$ cat src/rtl/bird_pkg.sv
// Shared definitions for the bird control FSM and the bird datapath:
// command codes, flight modes, FSM states and the direction LFSR step.
package bird_pkg;

    typedef enum logic [3:0] {
        CtrlHold      = 4'b0000,
        CtrlClear     = 4'b0001,
        CtrlUpLeft    = 4'b0010,
        CtrlUpRight   = 4'b0011,
        CtrlPrehold   = 4'b0100,
        CtrlDraw      = 4'b0101,
        CtrlDownRight = 4'b0110,
        CtrlDownLeft  = 4'b0111,
        CtrlShot      = 4'b1000,
        CtrlEscape    = 4'b1001
    } ctrl_e;

    typedef enum logic [1:0] {
        ModeFly  = 2'd0,
        ModeFall = 2'd1,
        ModeEsc  = 2'd2
    } mode_e;

    typedef enum logic [2:0] {
        StPrehold = 3'd0,
        StHold    = 3'd1,
        StClear   = 3'd2,
        StMove    = 3'd3,
        StDraw    = 3'd4
    } state_e;

    localparam logic [7:0] LfsrSeed = 8'hA5;

    // Fibonacci form of x^8+x^6+x^5+x^4+1; a nonzero seed never reaches zero.
    function automatic logic [7:0] lfsr_step(input logic [7:0] v);
        return {v[6:0], v[7] ^ v[5] ^ v[4] ^ v[3]};
    endfunction

    function automatic ctrl_e move_code(input mode_e mode, input logic dx, input logic dy);
        ctrl_e code;
        case (mode)
            ModeFall: code = CtrlShot;
            ModeEsc:  code = CtrlEscape;
            default: begin
                if (dy) begin
                    code = dx ? CtrlDownRight : CtrlDownLeft;
                end else begin
                    code = dx ? CtrlUpRight : CtrlUpLeft;
                end
            end
        endcase
        return code;
    endfunction

endpackage

$ cat src/rtl/frame_tick_gen.sv
// Free-running frame divider: one-cycle tick every FRAME_DIV clocks,
// restartable so a new bird starts on a fresh frame boundary.
module frame_tick_gen #(
    parameter int unsigned FRAME_DIV = 833333
) (
    input  logic clk,
    input  logic reset_n,
    input  logic clear,
    output logic tick
);
    localparam int unsigned CntW = (FRAME_DIV > 1) ? $clog2(FRAME_DIV) : 1;
    localparam logic [CntW-1:0] CntMax = CntW'(FRAME_DIV - 1);

    logic [CntW-1:0] cnt_q, cnt_d;

    always_comb begin
        cnt_d = cnt_q + 1'b1;
        if (clear || (cnt_q == CntMax)) begin
            cnt_d = '0;
        end
    end

    always_ff @(posedge clk or negedge reset_n) begin
        if (!reset_n) begin
            cnt_q <= '0;
        end else begin
            cnt_q <= cnt_d;
        end
    end

    assign tick = (cnt_q == CntMax);

endmodule

$ cat src/rtl/bird_control.sv
// Bird control FSM: sequences per-frame clear/move/draw commands to the
// datapath, steers the bird and decides when it has been hit or escaped.
module bird_control
    import bird_pkg::*;
#(
    parameter int unsigned FRAME_DIV     = 833333,
    parameter int unsigned TURN_FRAMES   = 32,
    parameter int unsigned ESCAPE_FRAMES = 300,
    parameter int unsigned X_MAX         = 156,
    parameter int unsigned Y_MAX         = 100
) (
    input  logic       clk,
    input  logic       reset_n,
    input  logic       start,
    input  logic       draw_done,
    input  logic       flying,
    input  logic       shot,
    input  logic [7:0] bird_x,
    input  logic [6:0] bird_y,
    output logic [3:0] control,
    output logic       hit,
    output logic       escaped
);
    localparam int unsigned TurnW = (TURN_FRAMES > 1) ? $clog2(TURN_FRAMES) : 1;
    localparam int unsigned EscW  = (ESCAPE_FRAMES > 0) ? $clog2(ESCAPE_FRAMES + 1) : 1;
    localparam logic [TurnW-1:0] TurnLast = TurnW'(TURN_FRAMES - 1);
    localparam logic [EscW-1:0]  EscMax   = EscW'(ESCAPE_FRAMES);
    localparam logic [7:0]       XMax     = 8'(X_MAX);
    localparam logic [6:0]       YMax     = 7'(Y_MAX);

    state_e           state_q, state_d;
    ctrl_e            control_q, control_d;
    mode_e            mode_q, mode_d;
    logic             hit_q, hit_d;
    logic             escaped_q, escaped_d;
    logic             dx_q, dx_d;
    logic             dy_q, dy_d;
    logic             pending_q, pending_d;
    logic             seen_q, seen_d;
    logic [TurnW-1:0] turn_q, turn_d;
    logic [EscW-1:0]  esc_q, esc_d;
    logic [7:0]       lfsr_q, lfsr_d;
    logic             launch;
    logic             tick;

    assign launch = (state_q == StPrehold) && start;

    frame_tick_gen #(
        .FRAME_DIV(FRAME_DIV)
    ) u_frame_tick (
        .clk    (clk),
        .reset_n(reset_n),
        .clear  (launch),
        .tick   (tick)
    );

    always_comb begin
        state_d   = state_q;
        mode_d    = mode_q;
        hit_d     = 1'b0;
        escaped_d = 1'b0;
        dx_d      = dx_q;
        dy_d      = dy_q;
        turn_d    = turn_q;
        esc_d     = esc_q;
        seen_d    = seen_q | ((mode_q != ModeFly) && flying);
        pending_d = pending_q | tick;
        lfsr_d    = lfsr_step(lfsr_q);

        unique case (state_q)
            StPrehold: begin
                if (start) begin
                    state_d   = StHold;
                    mode_d    = ModeFly;
                    turn_d    = '0;
                    esc_d     = '0;
                    seen_d    = 1'b0;
                    // Frame phase restarts at launch, so a stale tick must not fire early.
                    pending_d = 1'b0;
                end
            end
            StHold: begin
                if (pending_q) begin
                    state_d   = StClear;
                    pending_d = 1'b0;
                end
            end
            StClear: begin
                if (draw_done) begin
                    state_d = StMove;
                    if (mode_q == ModeFly) begin
                        if (turn_q == TurnLast) begin
                            {dx_d, dy_d} = lfsr_q[1:0];
                            turn_d       = '0;
                        end else begin
                            turn_d = turn_q + 1'b1;
                        end
                        // Screen edges override any random turn.
                        if (bird_x >= XMax) begin
                            dx_d = 1'b0;
                        end else if (bird_x == 8'd0) begin
                            dx_d = 1'b1;
                        end
                        if (bird_y == 7'd0) begin
                            dy_d = 1'b1;
                        end else if (bird_y >= YMax) begin
                            dy_d = 1'b0;
                        end
                    end
                end
            end
            StMove: begin
                state_d = StDraw;
            end
            StDraw: begin
                if (draw_done) begin
                    state_d = StHold;
                    if (mode_q == ModeFly) begin
                        if (esc_q != EscMax) begin
                            esc_d = esc_q + 1'b1;
                        end
                        if (shot) begin
                            mode_d = ModeFall;
                        end else if (esc_d == EscMax) begin
                            mode_d = ModeEsc;
                        end
                    end else if (seen_q && !flying) begin
                        state_d   = StPrehold;
                        hit_d     = (mode_q == ModeFall);
                        escaped_d = (mode_q == ModeEsc);
                    end
                end
            end
            default: state_d = StPrehold;
        endcase

        case (state_d)
            StHold:  control_d = CtrlHold;
            StClear: control_d = CtrlClear;
            StMove:  control_d = move_code(mode_d, dx_d, dy_d);
            StDraw:  control_d = CtrlDraw;
            default: control_d = CtrlPrehold;
        endcase
    end

    always_ff @(posedge clk or negedge reset_n) begin
        if (!reset_n) begin
            state_q   <= StPrehold;
            control_q <= CtrlPrehold;
            mode_q    <= ModeFly;
            hit_q     <= 1'b0;
            escaped_q <= 1'b0;
            dx_q      <= 1'b1;
            dy_q      <= 1'b0;
            pending_q <= 1'b0;
            seen_q    <= 1'b0;
            turn_q    <= '0;
            esc_q     <= '0;
            lfsr_q    <= LfsrSeed;
        end else begin
            state_q   <= state_d;
            control_q <= control_d;
            mode_q    <= mode_d;
            hit_q     <= hit_d;
            escaped_q <= escaped_d;
            dx_q      <= dx_d;
            dy_q      <= dy_d;
            pending_q <= pending_d;
            seen_q    <= seen_d;
            turn_q    <= turn_d;
            esc_q     <= esc_d;
            lfsr_q    <= lfsr_d;
        end
    end

    assign control = control_q;
    assign hit     = hit_q;
    assign escaped = escaped_q;

endmodule
$ cat config.mk
export PLATFORM = ihp-sg13g2
export DESIGN_NAME = bird_control
export DESIGN_NICKNAME = d
export VERILOG_FILES = /design/src/rtl/bird_pkg.sv /design/src/rtl/frame_tick_gen.sv /design/src/rtl/bird_control.sv
export SDC_FILE = /design/constraint.sdc
export NUM_CORES = 1
export LEC_CHECK = 0
export ABC_AREA = 1
export BUFFER_PORTS_ARGS = -buffer_cell sg13g2_buf_2
export CAP_MARGIN = 20
export CORE_MARGIN = 20
export CORE_UTILIZATION = 50
export DETAILED_ROUTE_END_ITERATION = 10
export GPL_TIMING_DRIVEN = 0
export PLACE_DENSITY = 0.82
export SLEW_MARGIN = 40
export SYNTH_ARGS = -nofsm -noshare
export SYNTH_HDL_FRONTEND = slang
export SYNTH_SLANG_ARGS = --single-unit
$ cat constraint.sdc
create_clock -name clk -period 2.1 [get_ports clk]
set_clock_uncertainty 0.2 [all_clocks]
set_input_delay 0 -clock clk [delete_from_list [all_inputs] [get_ports clk]]
set_output_delay 0 -clock clk [all_outputs]
set_load 0.03 [all_outputs]
==> impl_metrics.ini, run 1 <==
[worst_setup_path]
cp.arrival_ns = 1.97
cpLargestDelayFamily = buffers and inverters
crit_top_cell = dlygate4sd3_1
critPathSlowestCell = dlygate4sd3_1
endpoint_kind = register
crit_path_start_kind = primary input
crit_buf_inv = 4
cp_max_fo = 3
worst-setup-path-type = primary input to register
max_stage_delay_ns = 0.42
path_cells = dlygate4sd3_1 -> buf_2 -> nor4_1 -> dlygate4sd3_1 -> a21oi_1 -> dlygate4sd3_1 -> a22oi_1 -> xor2_1 -> nand2b_1 -> nand2b_1 -> nand2_1
crit_required_ns = 2.10

[grt]
grt_pass1_wl_um = 13000
grt_max_degree = 17
grt_pass1_vias = 2239
antenna_found_initial = 0
grt_overflow_total = 0
track_usage_pct = 6.23

[logic_synthesis]
synth_cells = 309
synth_seq_cells = 57
yosysSeqAreaShare_pct = 57.6
synthDistinctLibCells = 23
ys_warn_count = 1
syn-num-nets = 330
synth-main-ff-cell = dfrbpq_1
synth_area_um2 = 4850
syn_avg_cell_area_um2 = 15.7

[sta]
rsz0062_at_grt = true
finalSetupTns_ns = 0
slew_headroom_pct = 85.8
setup_ws_ns = 0.137
fanout_violations = 1
tightest_slew_ns = 0.355
final-hold-violation-count = 0
fmax_ghz = 0.509
finalMaxSlewViolations = 0
finalSetupViolations = 0
period_share_pct = 93.5
period_needed_ns = 1.96

[detailed_routing]
postRouteAntennaNets = 0
totalWireLength_um = 8170
wire_per_inst_um = 21.0
drc = 0
routed-via-count = 2262
drtIter0Drc = 131
drt_pass1_iterations = 4
via_per_inst = 5.81

[floorplan]
ios = 27
die_h_um = 138
die_width_um = 138
start_util_pct = 52.4
die-area_um2 = 19200
rows = 25
tapcell.inserted = 0
core_area_um2 = 9250

[clock_network]
cts_tree = done
clk_latency_ns = 0.33
cts.sinks = 57
htree_levels = 4
root_buffer = buf_4
cts_made_buffers = 17
worst_setup_hold_path_clk_slew_ns = 0.03
cts_buffer_depth = 2

[placement]
routabilityCongestion = 0.471
hpwl_um = 6060
io_buffers = 26
place_ws_ns = 0.206

[pwr]
p_int_mw = 2.37
p_seq_share_pct = 58.5
finalPower_mw = 2.94
p_clk_share_pct = 30.3
irDropWorstVdd_uv = 3270
p_leak_nw = 256
cellPowerDensity_nw_per_um2 = 498
netSwitchingFraction_pct = 19.2
switchingPower_uw = 565
combinationalPowerShare_pct = 11.2

[layout]
nets = 405
syn2layout_area_growth_pct = 21.6
layout-drive-gt1-share_pct = 13.4
n_antenna_cell = 0

[flow_run]
cap_violations = 0

[run_status]
status = complete, but fails checks
violations = max-fanout violations

[worst_hold_path]
hold_path_class = register to register
## through the flow
step	instance area [um^2]	hold slack, ns	instances	utilization, %
after floorplan	4850	-0.103	309	-
after global placement	5080	-0.00376	335	54.9
after detailed placement	5170	-0.00474	347	55.9
after CTS	5880	0.0118	388	63.5
after global routing	5900	0.0247	389	63.7
final	5900	0.0182	389	63.7
## repair_timing
item / CTS / global route
gates resized for setup: 0 / 2
hold endpoints to repair: 32 / 0
hold buffers: 17 / 0
setup buffers: 0 / 1
setup endpoints to repair: 0 / 4
## layout make-up
| type | instances | area (um^2) |
|---|---|---|
| flip-flops and latches | 57 | 2790 |
| clock buffers | 17 | 392 |
| plain buffers | 1 | 7.26 |
| fillers | 415 | 3360 |
| inverters | 59 | 323 |
| multi-input cells | 192 | 1740 |
| clock inverters | 7 | 38.1 |
| repair buffers | 56 | 608 |
## worst register-to-register path: stages (launching register included)
cell and delay [ns]:
dfrbpq_1 0.21, inv_1 0.08, nor3_2 0.18, inv_1 0.06, nor2_1 0.10, inv_1 0.12, a21oi_1 0.10, dlygate4sd3_1 0.39
a22oi_1 0.10, xor2_1 0.11, nand2b_1 0.07, nand2b_1 0.04, nand2_1 0.07
## registers in the layout, indices dropped and copies added, names as in the netlist
register / count
control: 4
dx_q: 1
dy_q: 1
esc_q: 9
escaped: 1
hit: 1
lfsr_q: 8
mode_q: 2
pending_q: 1
seen_q: 1
state_q: 3
turn_q: 5
u_frame_tick.cnt_q: 20
## cells in the mapped netlist, drive strengths merged, types with 5 or more instances
cell / instances / area share [%]
inv: 59 / 6.7
nand3: 8 / 1.5
xnor2: 6 / 1.8
nand4: 12 / 2.7
nor3: 28 / 5.7
o21ai: 12 / 2.2
a21oi: 16 / 3.0
nand2: 33 / 5.0
nor2: 50 / 7.5
nand2b: 5 / 1.0
dfrbpq: 57 / 58
nor2b: 6 / 1.2
nor4: 6 / 1.3
## placed cells by master, fill, tap and decap left out, drive strengths merged
cell         instances
nand3                8
nand3b               3
o21ai               12
nand4               12
nor2                50
buf                 57
or4                  1
xor2                 2
inv                 66
nor3                28
nor2b                6
dfrbpq              57
nor4                 6
nand2               33
a22oi                4
nand2b               5
dlygate4sd3         17
xnor2                6
a21oi               16
## cell families (layout without fill, tap and decap cells)
family / count (synthesis) / after routing / synth area share (%)
compound gates: 32 / 32 / 6.13
xor+xnor: 8 / 8 / 2.40
buf+inv: 60 / 140 / 6.81
flops: 57 / 57 / 57.6
simple gates: 152 / 152 / 27.1
## metal layers
metal   vias to the layer above  part of all wire [%]  wire, um  GRT usage [%]
Metal2                     1000                    56      4550           16.7
Metal1                     1208                     -         -              -
Metal5                        -                     0         0              0
Metal4                        0                   3.5       284              0
Metal3                       54                    41      3330           9.15
## path summary, 6_finish.rpt
check / startpoint / to / slack (ns) / depth (start not counted)
setup / recovery: bird_y[6] / control[0] / 0.14 / 11
hold / removal: lfsr_q[3] / lfsr_q[4] / 0.02 / 0
setup reg to reg: state_q[1] / control[0] / 0.14 / 12
hold reg to reg: lfsr_q[3] / lfsr_q[4] / 0.02 / 0
max in group asynchronous: reset_n / u_frame_tick.cnt_q[0] / 1.04 / 5
min in group asynchronous: reset_n / lfsr_q[5] / 0.27 / 4
## power groups by stage
stage	logic, mW	clock network [mW]	registers (mW)
after floorplan	0.208	0	1.71
after global placement	0.273	0	1.73
after detailed placement	0.297	0	1.73
after CTS	0.323	0.909	1.72
after global routing	0.361	0.963	1.73
final	0.328	0.892	1.72
No activity file was read; power rests on OpenSTA's default activity.
==> run 2: changes to the inputs <==
--- a/config.mk
+++ b/config.mk
@@ -5,14 +5,15 @@
 export SDC_FILE = /design/constraint.sdc
 export NUM_CORES = 1
 export LEC_CHECK = 0
-export ABC_AREA = 1
 export BUFFER_PORTS_ARGS = -buffer_cell sg13g2_buf_2
 export CAP_MARGIN = 20
+export CELL_PAD_IN_SITES_DETAIL_PLACEMENT = 2
+export CELL_PAD_IN_SITES_GLOBAL_PLACEMENT = 2
 export CORE_MARGIN = 20
-export CORE_UTILIZATION = 50
+export CORE_UTILIZATION = 40
 export DETAILED_ROUTE_END_ITERATION = 10
 export GPL_TIMING_DRIVEN = 0
-export PLACE_DENSITY = 0.82
+export PLACE_DENSITY = 0.93
 export SLEW_MARGIN = 40
 export SYNTH_ARGS = -nofsm -noshare
 export SYNTH_HDL_FRONTEND = slang
==> run 2 against run 1 <==
Effect of this change:
- the flow still finishes with violations (max-fanout violations)
- largest cell class unchanged
- combinational power fell by 28%
- critical path type is now register to register
- power fell by 5.3%
- via count rose by 6.3%
- largest power group unchanged
- wire length rose by 41%
- non-clock buffer count rose by 5
- sequential power fell by 5%
==> impl_metrics.ini, run 2 <==
[layout]
n_antenna_cell = 0
regMostFlops = u_frame_tick.cnt_q
largest_reg_flops = 20
final_util_pct = 51.2
nets = 396
syn2layout_area_growth_pct = 20.1
reg_top3 = u_frame_tick.cnt_q x20, esc_q x9, lfsr_q x8
final_common_cell = dfrbpq_1
postLayoutCellArea_um2 = 6060
layout-drive-gt1-share_pct = 12.6
most-common-layout-cells = dfrbpq_1 (57), nor2_1 (41), nand2_1 (31), inv_1 (30), o21ai_1 (28)

[clock_network]
cts_tree = done
root_buffer = buf_4
clk_latency_ns = 0.34
worst_setup_hold_path_clk_slew_ns = 0.03
htree_levels = 4
cts.sinks = 57
cts_buffer_depth = 2
cts_made_buffers = 17

[floorplan]
tapcell.inserted = 0
core_area_um2 = 11800
die-area_um2 = 23200
die_h_um = 152
die_width_um = 152
rows = 28
ios = 27
start_util_pct = 42.6

[logic_synthesis]
yosysMostFrequentCell = dfrbpq_1
synth-main-ff-cell = dfrbpq_1
synth_area_leader_cell = dfrbpq_1
synth_cells = 300
ys_warn_count = 1
syn_avg_cell_area_um2 = 16.8
syn-num-nets = 321
synth_area_um2 = 5040
netlist_top_cells_area = dfrbpq_1 (55%), nor2_1 (5.9%), o21ai_1 (5.0%), nand2_1 (4.5%), xor2_1 (4.3%)
synthTopCellsByCount = dfrbpq_1 (57), nor2_1 (41), nand2_1 (31)
synth_top_area_share_pct = 55.4
synth_seq_cells = 57
yosysSeqAreaShare_pct = 55.4
synthDistinctLibCells = 29

[worst_setup_path]
crit_top_cell = and2_1
max_stage_delay_ns = 0.41
cp_max_fo = 8
path_cells = nor2_1 -> and2_1 -> nand3_1 -> buf_1 -> o21ai_1 -> dlygate4sd3_1 -> and2_1 -> nor3_1 -> a21oi_1
worst-setup-path-type = register to register
cp.arrival_ns = 2.05
crit_required_ns = 2.10
critPathSlowestCell = dlygate4sd3_1
crit_path_start_kind = register
endpoint_kind = register

[sta]
fmax_ghz = 0.489
period_needed_ns = 2.04
finalMaxSlewViolations = 0
fanout_violations = 1
slew_headroom_pct = 79.4
final-hold-violation-count = 0
tightest_slew_ns = 0.517
period_share_pct = 97.3
finalSetupTns_ns = 0
finalSetupViolations = 0

[detailed_routing]
drtIter0Drc = 123
routed-via-count = 2405
via_per_inst = 6.33
drc = 0
totalWireLength_um = 11500
postRouteAntennaNets = 0
wire_per_inst_um = 30.3
drt_pass1_iterations = 4

[grt]
antenna_found_initial = 0
grt_pass1_vias = 2547
grt_pass1_wl_um = 17800
track_usage_pct = 6.94
grt_overflow_total = 0
grt_max_degree = 17

[pwr]
irDropWorstVdd_uv = 6480
p_leak_nw = 387
finalPower_mw = 2.78
cellPowerDensity_nw_per_um2 = 459

[placement]
routabilityCongestion = 0.478
hpwl_um = 7600
io_buffers = 25
post_dp_cell_area_um2 = 5370

[run_status]
status = complete, but fails checks
violations = max-fanout violations

[flow_run]
cap_violations = 0

[worst_hold_path]
hold_path_class = register to register
[run 2: worst paths after layout]
kind	startpoint	end	slack, ns	cells after the start
worst max-delay path	state_q[1]	control[2]	0.06	9
worst min-delay path	lfsr_q[3]	lfsr_q[4]	0.01	0
worst max register to register	state_q[1]	control[2]	0.06	9
worst min register to register	lfsr_q[3]	lfsr_q[4]	0.01	0
max in group asynchronous	reset_n	control[3]	1.01	5
min in group asynchronous	reset_n	lfsr_q[5]	0.29	4
[run 2: cell type report]
class                           instances  area, um^2
Clock inverter                          7        38.1
Sequential cell                        57        2790
Fill cell                             751        5780
Multi-Input combinational cell        214        2090
Clock buffer                           17         392
Inverter                               23         125
Timing Repair Buffer                   56         579
Buffer                                  6        43.5
[run 2: routing by layer]
layer | GRT usage, % | vias to the layer above | wire [um]
Metal1 | - | 1220 | -
Metal2 | 19.8 | 1137 | 7120
Metal3 | 9.01 | 48 | 4010
Metal4 | 0.274 | 0 | 378
Metal5 | 0 | - | 0
[run 2: per-stage QoR]
stage / setup slack (ns) / cells / hold slack, ns
6_report: 0.0566 / 380 / 0.0142
5_1_grt: -0.0510 / 380 / 0.0306
4_1_cts: 0.0884 / 376 / 0.0181
3_5_place_dp: 0.110 / 338 / 0.00898
3_3_place_gp: 0.313 / 325 / -0.00199
2_1_floorplan: 0.505 / 300 / -0.103
[run 2: cell families (layout without fill, tap and decap cells)]
logic type / Yosys count / in the layout / share of synthesized area (%)
compound gates: 47 / 47 / 8.88
xor+xnor: 26 / 26 / 7.48
buf+inv: 29 / 109 / 3.35
flops: 57 / 57 / 55.4
mux: 3 / 3 / 1.08
simple gates: 138 / 138 / 23.9
[run 2: worst max-delay path: cells and delay by family (launching register included)]
family / cells / cell delay, ns
AND/OR/NAND/NOR: 5 / 0.60
buffers and inverters: 2 / 0.60
flip-flops: 1 / 0.27
AO/OA/AOI/OAI: 2 / 0.25
[run 2: power breakdown]
group	total [mW]	switching (mW)	internal (mW)
sequential	1.63	0.0547	1.58
combinational	0.235	0.119	0.117
clock	0.917	0.333	0.583
[run 2: what timing repair did]
item / 4_1_cts / 5_1_grt
setup buffers: 0 / 4
hold endpoints to repair: 26 / 0
gates resized for setup: 0 / 2
setup endpoints to repair: 0 / 9
hold buffers: 14 / 0
==> run 3: changes to the inputs <==
--- a/config.mk
+++ b/config.mk
@@ -10,10 +10,12 @@
 export CELL_PAD_IN_SITES_DETAIL_PLACEMENT = 2
 export CELL_PAD_IN_SITES_GLOBAL_PLACEMENT = 2
 export CORE_MARGIN = 20
-export CORE_UTILIZATION = 40
+export CORE_UTILIZATION = 41
+export CTS_BUF_LIST = sg13g2_buf_4
+export CTS_CLUSTER_DIAMETER = 120
 export DETAILED_ROUTE_END_ITERATION = 10
 export GPL_TIMING_DRIVEN = 0
-export PLACE_DENSITY = 0.93
+export PLACE_DENSITY = 0.94
 export SLEW_MARGIN = 40
 export SYNTH_ARGS = -nofsm -noshare
 export SYNTH_HDL_FRONTEND = slang
==> run 3 against run 2 <==
Effect of this change:
- the run still ends with max-fanout violations unresolved
- sequential cell count is the same
- critical endpoint is now dy_q
- first-iteration DRC count grew 27%
- worst hold slack gained 0.013 ns
- via count shrank 0.54%
- cell count shrank 1.6%
- fmax shrank 0.62%
- worst setup slack lost 0.013 ns
- core utilization shrank 1.0 points
- combinational power shrank 3%
- sequential share of layout area grew 1.6 points
- sequential power is essentially flat
==> impl_metrics.ini, run 3 (synthesized netlist as in run 2, its figures left out) <==
[floorplan]
core_area_um2 = 11700
rows = 28
die-area_um2 = 22800
tapcell.inserted = 0
start_util_pct = 43.2
die_h_um = 151
die_width_um = 151
ios = 27

[detailed_routing]
via_per_inst = 6.40
drc = 0
topRoutingLayerUsed = Metal4
postRouteAntennaNets = 0
totalWireLength_um = 11500
wire_per_inst_um = 30.8
wl_metal4_um = 141
wl_metal2_um = 7310
drt_pass1_iterations = 4
routed-via-count = 2392
drtIter0Drc = 156
wl_metal3_um = 4070

[clock_network]
cts_tree = done
worst_setup_hold_path_clk_slew_ns = 0.04
root_buffer = buf_4
cts_made_buffers = 17
clk_latency_ns = 0.29
htree_levels = 4
cts.sinks = 57
cts_buffer_depth = 2

[layout]
syn2layout_area_growth_pct = 16.2
final-seq-area_um2 = 2790
n_antenna_cell = 0
reg_top3 = u_frame_tick.cnt_q x20, esc_q x9, lfsr_q x8
layout-drive-gt1-share_pct = 12.6
nets = 390
final_common_cell = dfrbpq_1
num-fill-cells = 764
largest_reg_flops = 20
most-common-layout-cells = dfrbpq_1 (57), nor2_1 (41), nand2_1 (31), inv_1 (30), o21ai_1 (28)
multi_input_area_um2 = 2090
regMostFlops = u_frame_tick.cnt_q

[flow_run]
cap_violations = 0

[placement]
hpwl_um = 7510
routabilityCongestion = 0.478
io_buffers = 25

[worst_setup_path]
endpoint_kind = register
max_stage_delay_ns = 0.44
worst-setup-path-type = primary input to register
critPathSlowestCell = dlygate4sd3_1
crit_top_cell = dlygate4sd3_1
cpLargestDelayFamily = buffers and inverters
path_cells = dlygate4sd3_1 -> buf_2 -> nor3_1 -> dlygate4sd3_1 -> o21ai_1 -> dlygate4sd3_1 -> a22oi_1 -> dlygate4sd3_1
crit_buf_inv = 5
crit_path_start_kind = primary input
crit_required_ns = 2.07
cp.arrival_ns = 2.02
cp_max_fo = 3

[grt]
grt_pass1_vias = 2567
antenna_found_initial = 0
grt_pass1_wl_um = 17900
grt_overflow_total = 0
grt_max_degree = 17
track_usage_pct = 7.16

[sta]
period_share_pct = 97.9
finalMaxSlewViolations = 0
finalSetupTns_ns = 0
rsz0062_at_grt = false
final-hold-violation-count = 0
slew_headroom_pct = 83.0
tightest_slew_ns = 0.427
finalSetupViolations = 0
period_needed_ns = 2.06
hold_slack_ns = 0.0269
fanout_violations = 1
fmax_ghz = 0.486

[worst_hold_path]
hold_path_class = register to register

[pwr]
cellPowerDensity_nw_per_um2 = 419
irDropWorstVdd_uv = 6440
p_leak_nw = 381

[run_status]
status = complete, but fails checks
violations = max-fanout violations
[run 3: layout make-up]
cell class / count / area share (%)
sequential: 57 / 47.6
multi-input combinational: 214 / 35.7
timing repair buffer: 50 / 8.98
clock buffer: 17 / 4.21
inverter: 23 / 2.14
buffer: 6 / 0.743
clock inverter: 7 / 0.650
[run 3: per-stage QoR]
| step | cells | area [um^2] | utilization (%) | total power [mW] | setup slack [ns] |
|---|---|---|---|---|---|
| 2_1_floorplan | 300 | 5040 | - | 1.75 | 0.505 |
| 3_3_place_gp | 325 | 5270 | 45.1 | 1.80 | 0.294 |
| 3_5_place_dp | 337 | 5360 | 45.9 | 1.82 | 0.142 |
| 4_1_cts | 374 | 5860 | 50.1 | 2.45 | 0.0738 |
| 5_1_grt | 374 | 5860 | 50.2 | 2.54 | 0.000923 |
| 6_report | 374 | 5860 | 50.2 | 2.46 | 0.0439 |
[run 3: what timing repair did]
| action | in CTS | in global routing |
|---|---|---|
| hold buffers | 13 | 0 |
| setup buffers | 0 | 0 |
| resized for setup | 0 | 1 |
| hold endpoints to repair | 15 | 0 |
| endpoints found under the setup margin | 0 | 6 |
[run 3: where the power goes]
group          switching, mW  total [mW]  internal (mW)
logic                  0.116       0.227          0.111
clock network          0.296       0.600          0.304
registers             0.0563        1.63           1.57
total                  0.468        2.46           1.99
[run 3: metal layers]
metal   GRT usage (%)  up-vias
Metal1              -     1208
Metal2           20.7     1148
Metal3           9.33       36
Metal4         0.0206        0
Metal5              0        -
[run 3: worst register-to-register path, stage delays in order (launching register included)]
cell and delay [ns]:
dfrbpq_1 0.24, and4_1 0.21, and2_1 0.13, a22oi_1 0.07
dlygate4sd3_1 0.40, o21ai_1 0.16, dlygate4sd3_1 0.43
[run 3: worst paths after layout]
check | startpoint | end | depth (start not counted) | slack, ns
hold / removal | lfsr_q[3] | lfsr_q[4] | 0 | 0.03
setup / recovery | bird_y[4] | dy_q | 8 | 0.04
setup reg to reg | turn_q[2] | dx_q | 6 | 0.14
max in group asynchronous | reset_n | turn_q[3] | 4 | 1.28
hold reg to reg | lfsr_q[3] | lfsr_q[4] | 0 | 0.03
min in group asynchronous | reset_n | lfsr_q[2] | 3 | 0.06
